`src/rtl/encout_elc_out_gen_if.sv`:
```
// ENCOUT ELC event-output bundle: control inputs and
// event-line/status outputs of the pulse generator.
interface encout_elc_out_gen_if #(
  parameter int PW_W   = 4,
  parameter int PEND_W = 3
);
  logic              i_enable;
  logic              i_evt;
  logic [PW_W-1:0]   i_pulse_len;
  logic [PW_W-1:0]   i_gap_len;
  logic              i_ovf_clr;
  logic              o_elc_out;
  logic [PEND_W-1:0] o_pending;
  logic              o_busy;
  logic              o_ovf;

  modport master (
    output i_enable, i_evt, i_pulse_len,
    output i_gap_len, i_ovf_clr,
    input  o_elc_out, o_pending, o_busy, o_ovf
  );

  modport slave (
    input  i_enable, i_evt, i_pulse_len,
    input  i_gap_len, i_ovf_clr,
    output o_elc_out, o_pending, o_busy, o_ovf
  );
endinterface

```
`src/rtl/encout_elc_out_gen.sv`:
```
// ENCOUT ELC event-output generator: turns event strobes
// into registered fixed-width pulses with a minimum gap.
module encout_elc_out_gen #(
  parameter int PW_W   = 4,
  parameter int PEND_W = 3
) (
  input  logic                 i_clk,
  input  logic                 i_resetn,
  encout_elc_out_gen_if.slave  bus
);

  typedef enum logic [1:0] {
    IDLE = 2'd0,
    HIGH = 2'd1,
    GAP  = 2'd2
  } state_t;

  localparam logic [PEND_W-1:0] PMAX = '1;

  state_t            state_q, state_d;
  logic [PW_W-1:0]   cnt_q, cnt_d;
  logic              elc_q, elc_d;
  logic [PEND_W-1:0] pend_q, pend_d;
  logic              ovf_q, ovf_d;
  logic              start;
  logic              acc;
  logic              drop;
  logic              busy;

  always_ff @(posedge i_clk or negedge i_resetn) begin
    if (!i_resetn) begin
      state_q <= IDLE;
      cnt_q   <= '0;
      elc_q   <= 1'b0;
      pend_q  <= '0;
      ovf_q   <= 1'b0;
    end else begin
      state_q <= state_d;
      cnt_q   <= cnt_d;
      elc_q   <= elc_d;
      pend_q  <= pend_d;
      ovf_q   <= ovf_d;
    end
  end

  always_comb begin
    state_d = state_q;
    cnt_d   = cnt_q;
    elc_d   = elc_q;
    start   = 1'b0;
    unique case (state_q)
      IDLE: begin
        if (bus.i_enable &&
            (bus.i_evt || pend_q != '0)) begin
          state_d = HIGH;
          cnt_d   = bus.i_pulse_len;
          elc_d   = 1'b1;
          start   = 1'b1;
        end
      end
      HIGH: begin
        if (cnt_q != '0) begin
          cnt_d = cnt_q - 1'b1;
        end else begin
          state_d = GAP;
          cnt_d   = bus.i_gap_len;
          elc_d   = 1'b0;
        end
      end
      GAP: begin
        if (cnt_q != '0) begin
          cnt_d = cnt_q - 1'b1;
        end else if (pend_q != '0 && bus.i_enable) begin
          state_d = HIGH;
          cnt_d   = bus.i_pulse_len;
          elc_d   = 1'b1;
          start   = 1'b1;
        end else begin
          state_d = IDLE;
        end
      end
      default: begin
        state_d = IDLE;
        cnt_d   = '0;
        elc_d   = 1'b0;
      end
    endcase
  end

  // A start in this edge frees a slot, so a full counter
  // still accepts the incoming event.
  always_comb begin
    drop = bus.i_enable & bus.i_evt &
           (pend_q == PMAX) & ~start;
    acc  = bus.i_enable & bus.i_evt &
           ~((pend_q == PMAX) & ~start);
    if (!bus.i_enable) begin
      pend_d = '0;
    end else begin
      pend_d = pend_q + PEND_W'(acc)
             - PEND_W'(start);
    end
    if (drop) begin
      ovf_d = 1'b1;
    end else if (bus.i_ovf_clr) begin
      ovf_d = 1'b0;
    end else begin
      ovf_d = ovf_q;
    end
  end

  always_comb begin
    busy = (state_q != IDLE) || (pend_q != '0);
  end

  assign bus.o_elc_out = elc_q;
  assign bus.o_pending = pend_q;
  assign bus.o_busy    = busy;
  assign bus.o_ovf     = ovf_q;

endmodule

```
`src/flat_wrapper.sv`:
```
// flat-port wrapper written by rule: the top's interface ports become plain ports
module encout_elc_out_gen_flat 
#(
  parameter int PW_W   = 4,
  parameter int PEND_W = 3
)
  (i_clk, i_resetn, bus_i_enable, bus_i_evt, bus_i_pulse_len, bus_i_gap_len, bus_i_ovf_clr, bus_o_elc_out, bus_o_pending, bus_o_busy, bus_o_ovf);
  encout_elc_out_gen_if #(.PW_W(PW_W), .PEND_W(PEND_W)) bus_i ();
  input  logic i_clk;
  input  logic i_resetn;
  input wire logic [$bits(bus_i.i_enable)-1:0] bus_i_enable;
  input wire logic [$bits(bus_i.i_evt)-1:0] bus_i_evt;
  input wire logic [$bits(bus_i.i_pulse_len)-1:0] bus_i_pulse_len;
  input wire logic [$bits(bus_i.i_gap_len)-1:0] bus_i_gap_len;
  input wire logic [$bits(bus_i.i_ovf_clr)-1:0] bus_i_ovf_clr;
  output wire logic [$bits(bus_i.o_elc_out)-1:0] bus_o_elc_out;
  output wire logic [$bits(bus_i.o_pending)-1:0] bus_o_pending;
  output wire logic [$bits(bus_i.o_busy)-1:0] bus_o_busy;
  output wire logic [$bits(bus_i.o_ovf)-1:0] bus_o_ovf;
  assign bus_i.i_enable = bus_i_enable;
  assign bus_i.i_evt = bus_i_evt;
  assign bus_i.i_pulse_len = bus_i_pulse_len;
  assign bus_i.i_gap_len = bus_i_gap_len;
  assign bus_i.i_ovf_clr = bus_i_ovf_clr;
  assign bus_o_elc_out = bus_i.o_elc_out;
  assign bus_o_pending = bus_i.o_pending;
  assign bus_o_busy = bus_i.o_busy;
  assign bus_o_ovf = bus_i.o_ovf;
  encout_elc_out_gen #(.PW_W(PW_W), .PEND_W(PEND_W)) u_core (.i_clk(i_clk), .i_resetn(i_resetn), .bus(bus_i));
endmodule
```
`config.mk`:
```
export PLATFORM = asap7
export DESIGN_NAME = encout_elc_out_gen_flat
export DESIGN_NICKNAME = d
export VERILOG_FILES = /design/src/rtl/encout_elc_out_gen_if.sv /design/src/rtl/encout_elc_out_gen.sv /design/src/flat_wrapper.sv
export SDC_FILE = /design/constraint.sdc
export NUM_CORES = 1
export LEC_CHECK = 0
export ABC_AREA = 1
export ABC_CLOCK_PERIOD_IN_PS = 600
export BUFFER_PORTS_ARGS = -buffer_cell BUFx2_ASAP7_75t_R
export CORE_AREA = 1 1 5.6 8
export CORNER = WC
export DETAILED_ROUTE_END_ITERATION = 10
export DIE_AREA = 0 0 6.6 9
export PLACE_DENSITY = 0.7
export SYNTH_ARGS = -nofsm -noshare
export SYNTH_HDL_FRONTEND = slang
export SYNTH_SLANG_ARGS = --single-unit
export TNS_END_PERCENT = 20
```
`constraint.sdc`:
```
# times in ps, capacitances in fF
create_clock -name i_clk -period 600 [get_ports i_clk]
set_input_delay 60 -clock i_clk [delete_from_list [all_inputs] [get_ports i_clk]]
set_output_delay 60 -clock i_clk [all_outputs]
set_load 2 [all_outputs]
```
==> results of run 1 <==
[path summary, 6_finish.rpt]
path / endpoint / slack (ps) / cells past startpoint / start
worst max-delay path: u_core.bus.o_pending[2] / 94 / 9 / u_core.cnt_q[0]
worst max register to register: u_core.bus.o_pending[2] / 94 / 9 / u_core.cnt_q[0]
worst min register to register: u_core.bus.o_ovf / 82 / 1 / u_core.bus.o_ovf
min in group asynchronous: u_core.bus.o_elc_out / 22 / 2 / i_resetn
worst min-delay path: u_core.bus.o_ovf / 7 / 2 / bus_i_ovf_clr
max in group asynchronous: u_core.cnt_q[0] / 551 / 2 / i_resetn
[state kept, by name, summed over array words and instances, names as in the netlist]
name                  flops
u_core.bus.o_elc_out      1
u_core.bus.o_ovf          1
u_core.bus.o_pending      3
u_core.cnt_q              4
u_core.state_q            2
[routing by layer]
layer	wire length (um)	vias up
M1	-	350
M2	74	477
M3	118	35
M4	17	8
M5	7	0
M6	0	0
M7	0	-
[critical path, cell delays in order, from the launching register on]
cell and delay, ps:
DFFASRHQNx1 119, AND2x4 53, NAND3x2 38, AOI21x1 52, AOI21x1 36, NOR2x2 28
OR3x1 52, FAx1 32, AO21x1 33, AND3x1 36
[final cells by class]
type | instances | area [sq um] | area share (%)
clock buffer | 4 | 0.292 | 1.87
timing repair buffer | 19 | 1.39 | 8.89
tie | 11 | 0.481 | 3.09
inverter | 16 | 0.787 | 5.05
tap | 50 | 1.46 | 9.35
sequential | 11 | 4.17 | 26.8
multi-input combinational | 65 | 7.01 | 45.0
[per-stage QoR]
step           utilization (%)  std cells  setup WS (ps)  power [mW]  instance area (sq um)
4_1_cts                   50.9        176           92.4       0.115                   15.6
6_report                  50.9        176           93.6       0.114                   15.6
3_3_place_gp              49.7        171            103       0.102                   15.2
3_5_place_dp              49.7        171           92.8       0.104                   15.2
2_1_floorplan                -        103            118      0.0927                   12.5
5_1_grt                   50.9        176           75.1       0.119                   15.6
[cells by family (layout without fill, tap and decap cells)]
kind of cell / Yosys count / count (layout)
simple gates: 37 / 37
compound gates: 26 / 26
buf+inv: 16 / 39
flops: 11 / 11
fa+ha+maj: 1 / 1
other cells: 1 / 11
xor+xnor: 1 / 1
[cell usage in the layout (no fill, tap or decap)]
cell	count
BUFx2	23
INVx1	13
NAND2x1	12
DFFASRHQNx1	11
TIEHIx1	11
OAI21x1	8
NOR2x1	8
AND2x2	6
AOI21x1	6
AO21x1	6
NOR2x2	2
AND3x1	2
OR3x1	2
OAI22x1	2
AOI22x1	2
INVx4	1
INVx2	1
AND2x4	1
NAND3x2	1
INVx3	1
OR2x2	1
OR3x2	1
NAND2x2	1
XOR2x2	1
OA21x2	1
OA211x2	1
FAx1	1
[power groups by stage]
stage / Sequential (mW) / Clock [mW] / Combinational, mW
floorplan: 0.0317 / 0 / 0.0610
global placement: 0.0325 / 0 / 0.0700
detailed placement: 0.0326 / 0 / 0.0709
CTS: 0.0322 / 0.0112 / 0.0712
global route: 0.0327 / 0.0117 / 0.0748
finish: 0.0321 / 0.0110 / 0.0708
==> impl_metrics.toml, run 1 <==
[synth]
synth-simple-area-share_pct = 30.7
synthArstFlopShare_pct = 100
synth_common_cells = "13 x INVx1, 12 x NAND2x1, 11 x DFFASRHQNx1, 8 x NOR2x1, 8 x OAI21x1"
synth_xor_area_share_pct = 1.33
synth_top_area_share_pct = 34.7
yosysWarnings = 1
synth_compound_area_share_pct = 24.6
syn_inst = 93
yosysTopAreaCell = "DFFASRHQNx1"
ys.flop_type = "DFFASRHQNx1"
synth-seq-cells = 11
yosysSeqAreaShare_pct = 34.7
synth_most_common_cell = "INVx1"
synth_comb_area_leader = "simple AND/OR/NAND/NOR gates"
synth_area_sq_um = 12.0
synth_area_leaders = "DFFASRHQNx1 35%, NAND2x1 8.7%, OAI21x1 7.8%, AOI21x1 5.8%, NOR2x1 5.8%"
syn_avg_cell_area_sq_um = 0.129
synth_fa_ha_area_share_pct = 1.70
synth_cell_types = 26

[timing]
slew_headroom_pct = 69.3
rsz0062_at_grt = "false"
fmax_mhz = 1970
setup_violations = 0
worst_clock_skew_ps = 4.54
finalSetupTns_ps = 0
slew_violations = 0
post-route-min-period_ps = 506
timing.hold.ws_ps = 7.37
hold_viol = 0
min_period_over_period_pct = 84.4
worst_slew_pin_slew_ps = 98.3

[route]
drtIter0Drc = 21
via_count = 870
wire_per_inst_um = 1.23
firstDrtPassIters = 2
antenna_left = 0
via_per_inst = 4.94
wirelength_um = 217
remaining_drc_errors = 0

[pwr]
clkPwrFrac_pct = 9.6
power_density_nw_per_um2 = 7310
swShare_pct = 47.3
p_int_mw = 0.0598
vdd_drop_max_uv = 2070
leakage_nw = 139
power.share.sequential_pct = 28.2
combPwrFrac_pct = 62.2
p_switching_mw = 0.0539

[run]
maxCapViolCount = 0

[final_layout]
diodes = 0
fin_nets = 141
nFillCells = 183
drive_gt1_share_pct = 33.3
areaGrowthSynthToFinish_pct = 29.7

[clock_tree]
clock-root-buffer = "BUFx2"
cts_tree = "done"
cts.sinks = 11
cts_max_level = 1
cts_hold_buf = 1
clock_latency_ps = 59
cts.path.max_buffers = 2
numCtsBuffers = 3
cts_setup_buffers = 0
clk_pin_slew_ps = 32
cts_resized = 0

[min_path]
hold_path_class = "in -> reg"

[die]
die_y_um = 9
die_x_um = 6.60
num_rows = 25
die_area_sq_um = 59.4
start_util_pct = 39.2
core-area_sq_um = 30.6
ios = 19

[critical_path]
crit_arrival_ps = 539
critPathKind = "reg -> reg"
cp.required_ps = 633
worstPathMaxFanout = 7
endpoint_kind = "flip-flop"
startpoint_type = "flip-flop"

[global_routing]
grt-ovfl-total = 0
grt_usage_pct = 4.87
use_m4_pct = 1.88
grt_max_degree = 12
grtUsagem2_pct = 9.25
grt_pass1_wl_um = 365
top_usage_layer = "M3"
grt_pass1_vias = 866
use_m3_pct = 10.7

[placement]
dp_hpwl_um = 185
numPortBuffers = 18
gp_congestion = 0.524

[run_status]
status = "completed"
No activity file was read; power rests on OpenSTA's default activity.
==> inputs of run 2 (changes only) <==
--- a/config.mk
+++ b/config.mk
@@ -5,14 +5,14 @@
 export SDC_FILE = /design/constraint.sdc
 export NUM_CORES = 1
 export LEC_CHECK = 0
-export ABC_AREA = 1
-export ABC_CLOCK_PERIOD_IN_PS = 600
+export ABC_AREA = 0
+export ABC_CLOCK_PERIOD_IN_PS = 490
 export BUFFER_PORTS_ARGS = -buffer_cell BUFx2_ASAP7_75t_R
-export CORE_AREA = 1 1 5.6 8
+export CORE_AREA = 1 1 5.5 7.9
 export CORNER = WC
 export DETAILED_ROUTE_END_ITERATION = 10
-export DIE_AREA = 0 0 6.6 9
-export PLACE_DENSITY = 0.7
+export DIE_AREA = 0 0 6.5 8.9
+export PLACE_DENSITY = 0.71
 export SYNTH_ARGS = -nofsm -noshare
 export SYNTH_HDL_FRONTEND = slang
 export SYNTH_SLANG_ARGS = --single-unit
==> constraint.sdc (replaced) <==
# times in ps, capacitances in fF
create_clock -name i_clk -period 490 [get_ports i_clk]
set_input_delay 49 -clock i_clk [delete_from_list [all_inputs] [get_ports i_clk]]
set_output_delay 49 -clock i_clk [all_outputs]
set_load 2 [all_outputs]
==> run 2 against run 1 <==
  * Flip-flop and latch count did not move
  * Wire length rose by 1.4%
  * Total power rose by 26%
  * Non-clock buffer count rose by 7
  * Synthesized area fell by 2.9%
  * Hold slack improved by 2.7 ps
  * Clock-buffer cell count did not move
  * Via count rose by 1.1%
  * Fmax rose by 9.9%
  * Combinational power rose by 32%
  * Largest power group unchanged
==> impl_metrics.toml, run 2 <==
[critical_path]
crit_family = "simple AND/OR/NAND/NOR gates"
critPathKind = "reg -> reg"
worstPathMaxFanout = 3
r2r_setup_slack_ps = 29
crit_chain = "AND4x1 -> OA21x2 -> OAI21x1 -> XNOR2x1 -> OR4x1 -> FAx1 -> MAJx2 -> AND2x2"
startpoint_type = "flip-flop"
endpoint_kind = "flip-flop"
max_stage_delay_ps = 102
ff2ff_path_depth = 8
cp.required_ps = 521
crit_cells = 8
cp_num_buf_inv = 0
crit_arrival_ps = 491
cp_slowest_cell = "DFFASRHQNx1"

[route]
antenna_left = 0
via_per_inst = 5.15
remaining_drc_errors = 0
firstDrtPassIters = 2
wire_per_inst_um = 1.29
drtIter0Drc = 20
via_count = 880
wirelength_um = 220

[placement]
dp_hpwl_um = 184
numPortBuffers = 18
place_inst = 166
gp_congestion = 0.533

[synth]
syn_avg_cell_area_sq_um = 0.131
synth_area_leaders = "DFFASRHQNx1 36%, BUFx6f 6.3%, AND3x1 6.0%, INVx1 5.6%, AOI21x1 4.0%"
yosysWarnings = 1
synth_area_sq_um = 11.7
synth_common_cells = "15 x INVx1, 11 x DFFASRHQNx1, 8 x AND3x1"
synth_most_common_cell = "INVx1"
yosysTopAreaCell = "DFFASRHQNx1"
ys.flop_type = "DFFASRHQNx1"
yosysSeqAreaShare_pct = 35.8
synth_top_area_share_pct = 35.8
synthArstFlopShare_pct = 100
syn_inst = 89
synth_cell_types = 27
synth-seq-cells = 11

[global_routing]
grt_pass1_vias = 878
grt_usage_pct = 5.01
grt_pass1_wl_um = 362
grt-ovfl-total = 0
grt_max_degree = 12

[timing]
setup_violations = 0
worst_clock_skew_ps = 4.25
slew_violations = 0
fmax_mhz = 2170
slew_headroom_pct = 62.2
post-route-min-period_ps = 461
min_period_over_period_pct = 94.0
hold_viol = 0
rsz0062_at_grt = "false"
worst_slew_pin_slew_ps = 121

[clock_tree]
clock_latency_ps = 59
cts_tree = "done"
cts.sinks = 11
cts_setup_buffers = 0
clk_pin_slew_ps = 32
cts.path.max_buffers = 2
cts_resized = 0
numCtsBuffers = 3
cts_max_level = 1
clock-root-buffer = "BUFx2"

[die]
start_util_pct = 39.0
die_area_sq_um = 57.9
die_x_um = 6.50
ios = 19
die_y_um = 8.90
num_rows = 25
core-area_sq_um = 29.9

[final_layout]
areaGrowthSynthToFinish_pct = 26.7
final_common_cell = "BUFx2"
fin_nets = 136
stdcell_count = 171
mostFrequentLayoutCells = "30 x BUFx2, 15 x INVx1, 11 x DFFASRHQNx1, 11 x TIEHIx1, 8 x AND3x1"
largest_reg_flops = 4
top_register = "u_core.cnt_q"
diodes = 0
drive_gt1_share_pct = 39.7

[pwr]
vdd_drop_max_uv = 2860
power_density_nw_per_um2 = 9740
leakage_nw = 132
power_mw = 0.144

[min_path]
hold_path_class = "in -> async"

[run]
maxCapViolCount = 0

[run_status]
status = "completed"
-- run 2: worst reg2reg max path: cells and delay by family (launching register included) --
kind            cells  stage delay (ps)
compound gates      2               64
xor+xnor            1               34
flops               1              102
simple gates        3              150
fa+ha+maj           2               82
-- run 2: cell type report --
cell class                 count  area [sq um]
tie                           11         0.481
timing repair buffer          26          1.90
inverter                      15         0.656
fill                         180          15.1
tap                           50          1.46
clock buffer                   4         0.292
multi-input combinational     54          5.83
sequential                    11          4.17
-- run 2: power breakdown --
| group | leakage, nW | internal (mW) | total (mW) | switching (mW) |
|---|---|---|---|---|
| registers | 24.1 | 0.0309 | 0.0372 | 0.00635 |
| clock network | 3.77 | 0.00642 | 0.0132 | 0.00677 |
| logic | 104 | 0.0457 | 0.0936 | 0.0478 |
| total | 132 | 0.0829 | 0.144 | 0.0609 |
-- run 2: what timing repair did --
item | 4_1_cts | 5_1_grt
endpoints found under the setup margin | 0 | 0
hold buffers | 1 | 0
hold endpoints to repair | 11 | 0
-- run 2: kinds of logic (layout without fill, tap and decap cells) --
kind of cell    after synthesis  after routing  synth area share [%]
compound gates               25             25                  24.6
xor+xnor                      2              2                  2.88
fa+ha+maj                     2              2                  2.88
buf+inv                      23             45                  13.9
flops                        11             11                  35.8
other cells                   1             11                 0.375
simple gates                 25             25                  19.6
-- run 2: path summary, 6_finish.rpt --
kind | startpoint | to
hold / removal | i_resetn | u_core.state_q[1]
min in group i_clk | bus_i_ovf_clr | u_core.bus.o_ovf
hold reg to reg | u_core.state_q[0] | u_core.state_q[0]
max in group asynchronous | i_resetn | u_core.bus.o_pending[2]
setup / recovery | u_core.cnt_q[2] | u_core.bus.o_pending[2]
setup reg to reg | u_core.cnt_q[2] | u_core.bus.o_pending[2]
-- run 2: routing by layer --
layer	vias up	GRT usage (%)	wire length (um)
M1	348	-	-
M2	480	9.44	81
M3	41	10.5	115
M4	11	2.05	14
M5	0	2.20	8
M6	0	0	0
M7	-	0	0
-- run 2: per-stage QoR --
stage	setup TNS [ps]	util, %	instance area (sq um)	hold WS [ps]	worst slack (ps)
after global routing	0	49.5	14.8	10.9	18.2
final	0	49.5	14.8	10.0	29.2
after CTS	0	49.5	14.8	10.8	30.2
after global placement	0	48.2	14.4	59.7	41.0
after floorplan	-51.8	-	12.1	20.8	-35.1
after detailed placement	0	48.2	14.4	60.0	37.0
==> inputs of run 3 (changes only) <==
--- a/config.mk
+++ b/config.mk
@@ -6,13 +6,13 @@
 export NUM_CORES = 1
 export LEC_CHECK = 0
 export ABC_AREA = 0
-export ABC_CLOCK_PERIOD_IN_PS = 490
 export BUFFER_PORTS_ARGS = -buffer_cell BUFx2_ASAP7_75t_R
 export CORE_AREA = 1 1 5.5 7.9
 export CORNER = WC
 export DETAILED_ROUTE_END_ITERATION = 10
 export DIE_AREA = 0 0 6.5 8.9
 export PLACE_DENSITY = 0.71
+export SETUP_SLACK_MARGIN = 40.0
 export SYNTH_ARGS = -nofsm -noshare
 export SYNTH_HDL_FRONTEND = slang
 export SYNTH_SLANG_ARGS = --single-unit
==> run 3 against run 2 <==
  * Final area up 1.5%
  * Sequential share of layout area shrank 0.41 points
  * Flip-flop and latch count unchanged
  * Combinational power grew 3.7%
  * Critical endpoint unchanged
==> impl_metrics.toml, run 3 (same netlist as run 2, synthesis figures left out) <==
[placement]
placed_cell_area_sq_um = 14.4
dp_hpwl_um = 184
numPortBuffers = 18
place_ws_ps = 37.0
place_inst = 166
gp_congestion = 0.533

[timing]
hold_viol = 0
slew_violations = 0
min_period_over_period_pct = 91.2
worst_clock_skew_ps = 4.25
post-route-min-period_ps = 447
timing.hold.ws_ps = 9.47
setup_violations = 0
rsz0062_at_grt = "true"
slew_headroom_pct = 62.0
finalSetupTns_ps = 0
worst_slack_ps = 43.4
worst_slew_pin_slew_ps = 121
fmax_mhz = 2240

[critical_path]
r2r-end = "u_core.bus.o_pending[2]"
max_stage_delay_ps = 91
cp_num_buf_inv = 0
r2r_start = "u_core.cnt_q[2]"
r2r_setup_slack_ps = 43
crit_arrival_ps = 478
startpoint_type = "flip-flop"
critPathKind = "reg -> reg"
endpoint_kind = "flip-flop"
crit_chain = "AND4x1 -> OA21x2 -> OAI21x1 -> XNOR2x1 -> OR4x1 -> FAx1 -> MAJx2 -> AND2x2"
ff2ff_path_depth = 8
crit_family = "simple AND/OR/NAND/NOR gates"
cp.required_ps = 521
worstPathMaxFanout = 2
cp_slowest_cell = "DFFASRHQNx1"

[final_layout]
areaGrowthSynthToFinish_pct = 28.6
mostFrequentLayoutCells = "33 x BUFx2, 15 x INVx1, 11 x DFFASRHQNx1, 11 x TIEHIx1, 8 x AND3x1"
fin_nets = 139
nFillCells = 182
final_common_cell = "BUFx2"
top_register = "u_core.cnt_q"
largest_reg_flops = 4
seqCellArea_sq_um = 4.17
drive_gt1_share_pct = 41.1
stdcell_area_sq_um = 15.0
stdcell_count = 174
post-route-util_pct = 50.2
diodes = 0
multi_input_area_sq_um = 5.83

[pwr]
leakage_nw = 135
vdd_drop_max_uv = 2840
power_mw = 0.146
power_density_nw_per_um2 = 9760

[die]
die_x_um = 6.50
start_util_pct = 39.0
die_area_sq_um = 57.9
core-area_sq_um = 29.9
num_rows = 25
ios = 19
die_y_um = 8.90

[route]
wirelength_um = 221
drtIter0Drc = 16
via_count = 900
wire_per_inst_um = 1.27
remaining_drc_errors = 0
via_per_inst = 5.17
antenna_left = 0
firstDrtPassIters = 2

[clock_tree]
clock_latency_ps = 60
clk_pin_slew_ps = 32
cts.path.max_buffers = 2
numCtsBuffers = 3
cts_max_level = 1
cts.sinks = 11
cts_resized = 0
clock-root-buffer = "BUFx2"
cts_tree = "done"

[run]
maxCapViolCount = 0

[global_routing]
grt_pass1_wl_um = 367
grt-ovfl-total = 0
grt_usage_pct = 5.06
grt_pass1_vias = 895
grt_max_degree = 12

[run_status]
status = "completed"

[min_path]
hold_path_class = "in -> async"
-- run 3: cell types whose count changed in the layout (fill, tap and decap cells not counted) --
cell,delta
BUFx2,+3
-- run 3: cell type report --
type / instances / area share, %
well taps: 50 / 9.72
inverters: 15 / 4.37
clock buffers: 4 / 1.94
multi-input cells: 54 / 38.9
tie cells: 11 / 3.21
flip-flops and latches: 11 / 27.8
repair buffers: 29 / 14.1
-- run 3: routing by layer --
metal / up-vias / wire [um] / track usage, %
M4: 9 / 17 / 2.05
M1: 354 / - / -
M3: 48 / 116 / 10.7
M2: 489 / 78 / 9.57
M5: 0 / 8 / 2.20
M6: 0 / 0 / 0
M7: - / 0 / 0
-- run 3: repair_timing --
action | in CTS | in global routing
pin swaps | 0 | 0
setup endpoints to repair | 1 | 1
hold endpoints to repair | 11 | 0
hold buffers | 1 | 0
setup buffers | 2 | 1
-- run 3: worst reg2reg max path: cells and delay by family (launching register included) --
kind,cells,stage delay (ps)
adder cells (fa/ha/maj),2,82
flip-flops,1,91
AND/OR/NAND/NOR,3,148
XOR/XNOR,1,34
AO/OA/AOI/OAI,2,63
-- run 3: report_power, final --
group / total [mW] / internal [mW] / switching, mW
clock: 0.0132 / 0.00642 / 0.00680
sequential: 0.0360 / 0.0309 / 0.00516
combinational: 0.0971 / 0.0475 / 0.0495
-- run 3: worst max-delay path by stage --
stage	start	endpoint	depth (start not counted)
after floorplan	u_core.cnt_q[0]	u_core.bus.o_pending[2]	9
after global placement	u_core.cnt_q[1]	u_core.bus.o_pending[2]	8
after detailed placement	u_core.cnt_q[2]	u_core.bus.o_pending[2]	8
after CTS	u_core.state_q[1]	u_core.bus.o_pending[2]	7
after global routing	u_core.cnt_q[3]	u_core.bus.o_pending[2]	8
final	u_core.cnt_q[2]	u_core.bus.o_pending[2]	8
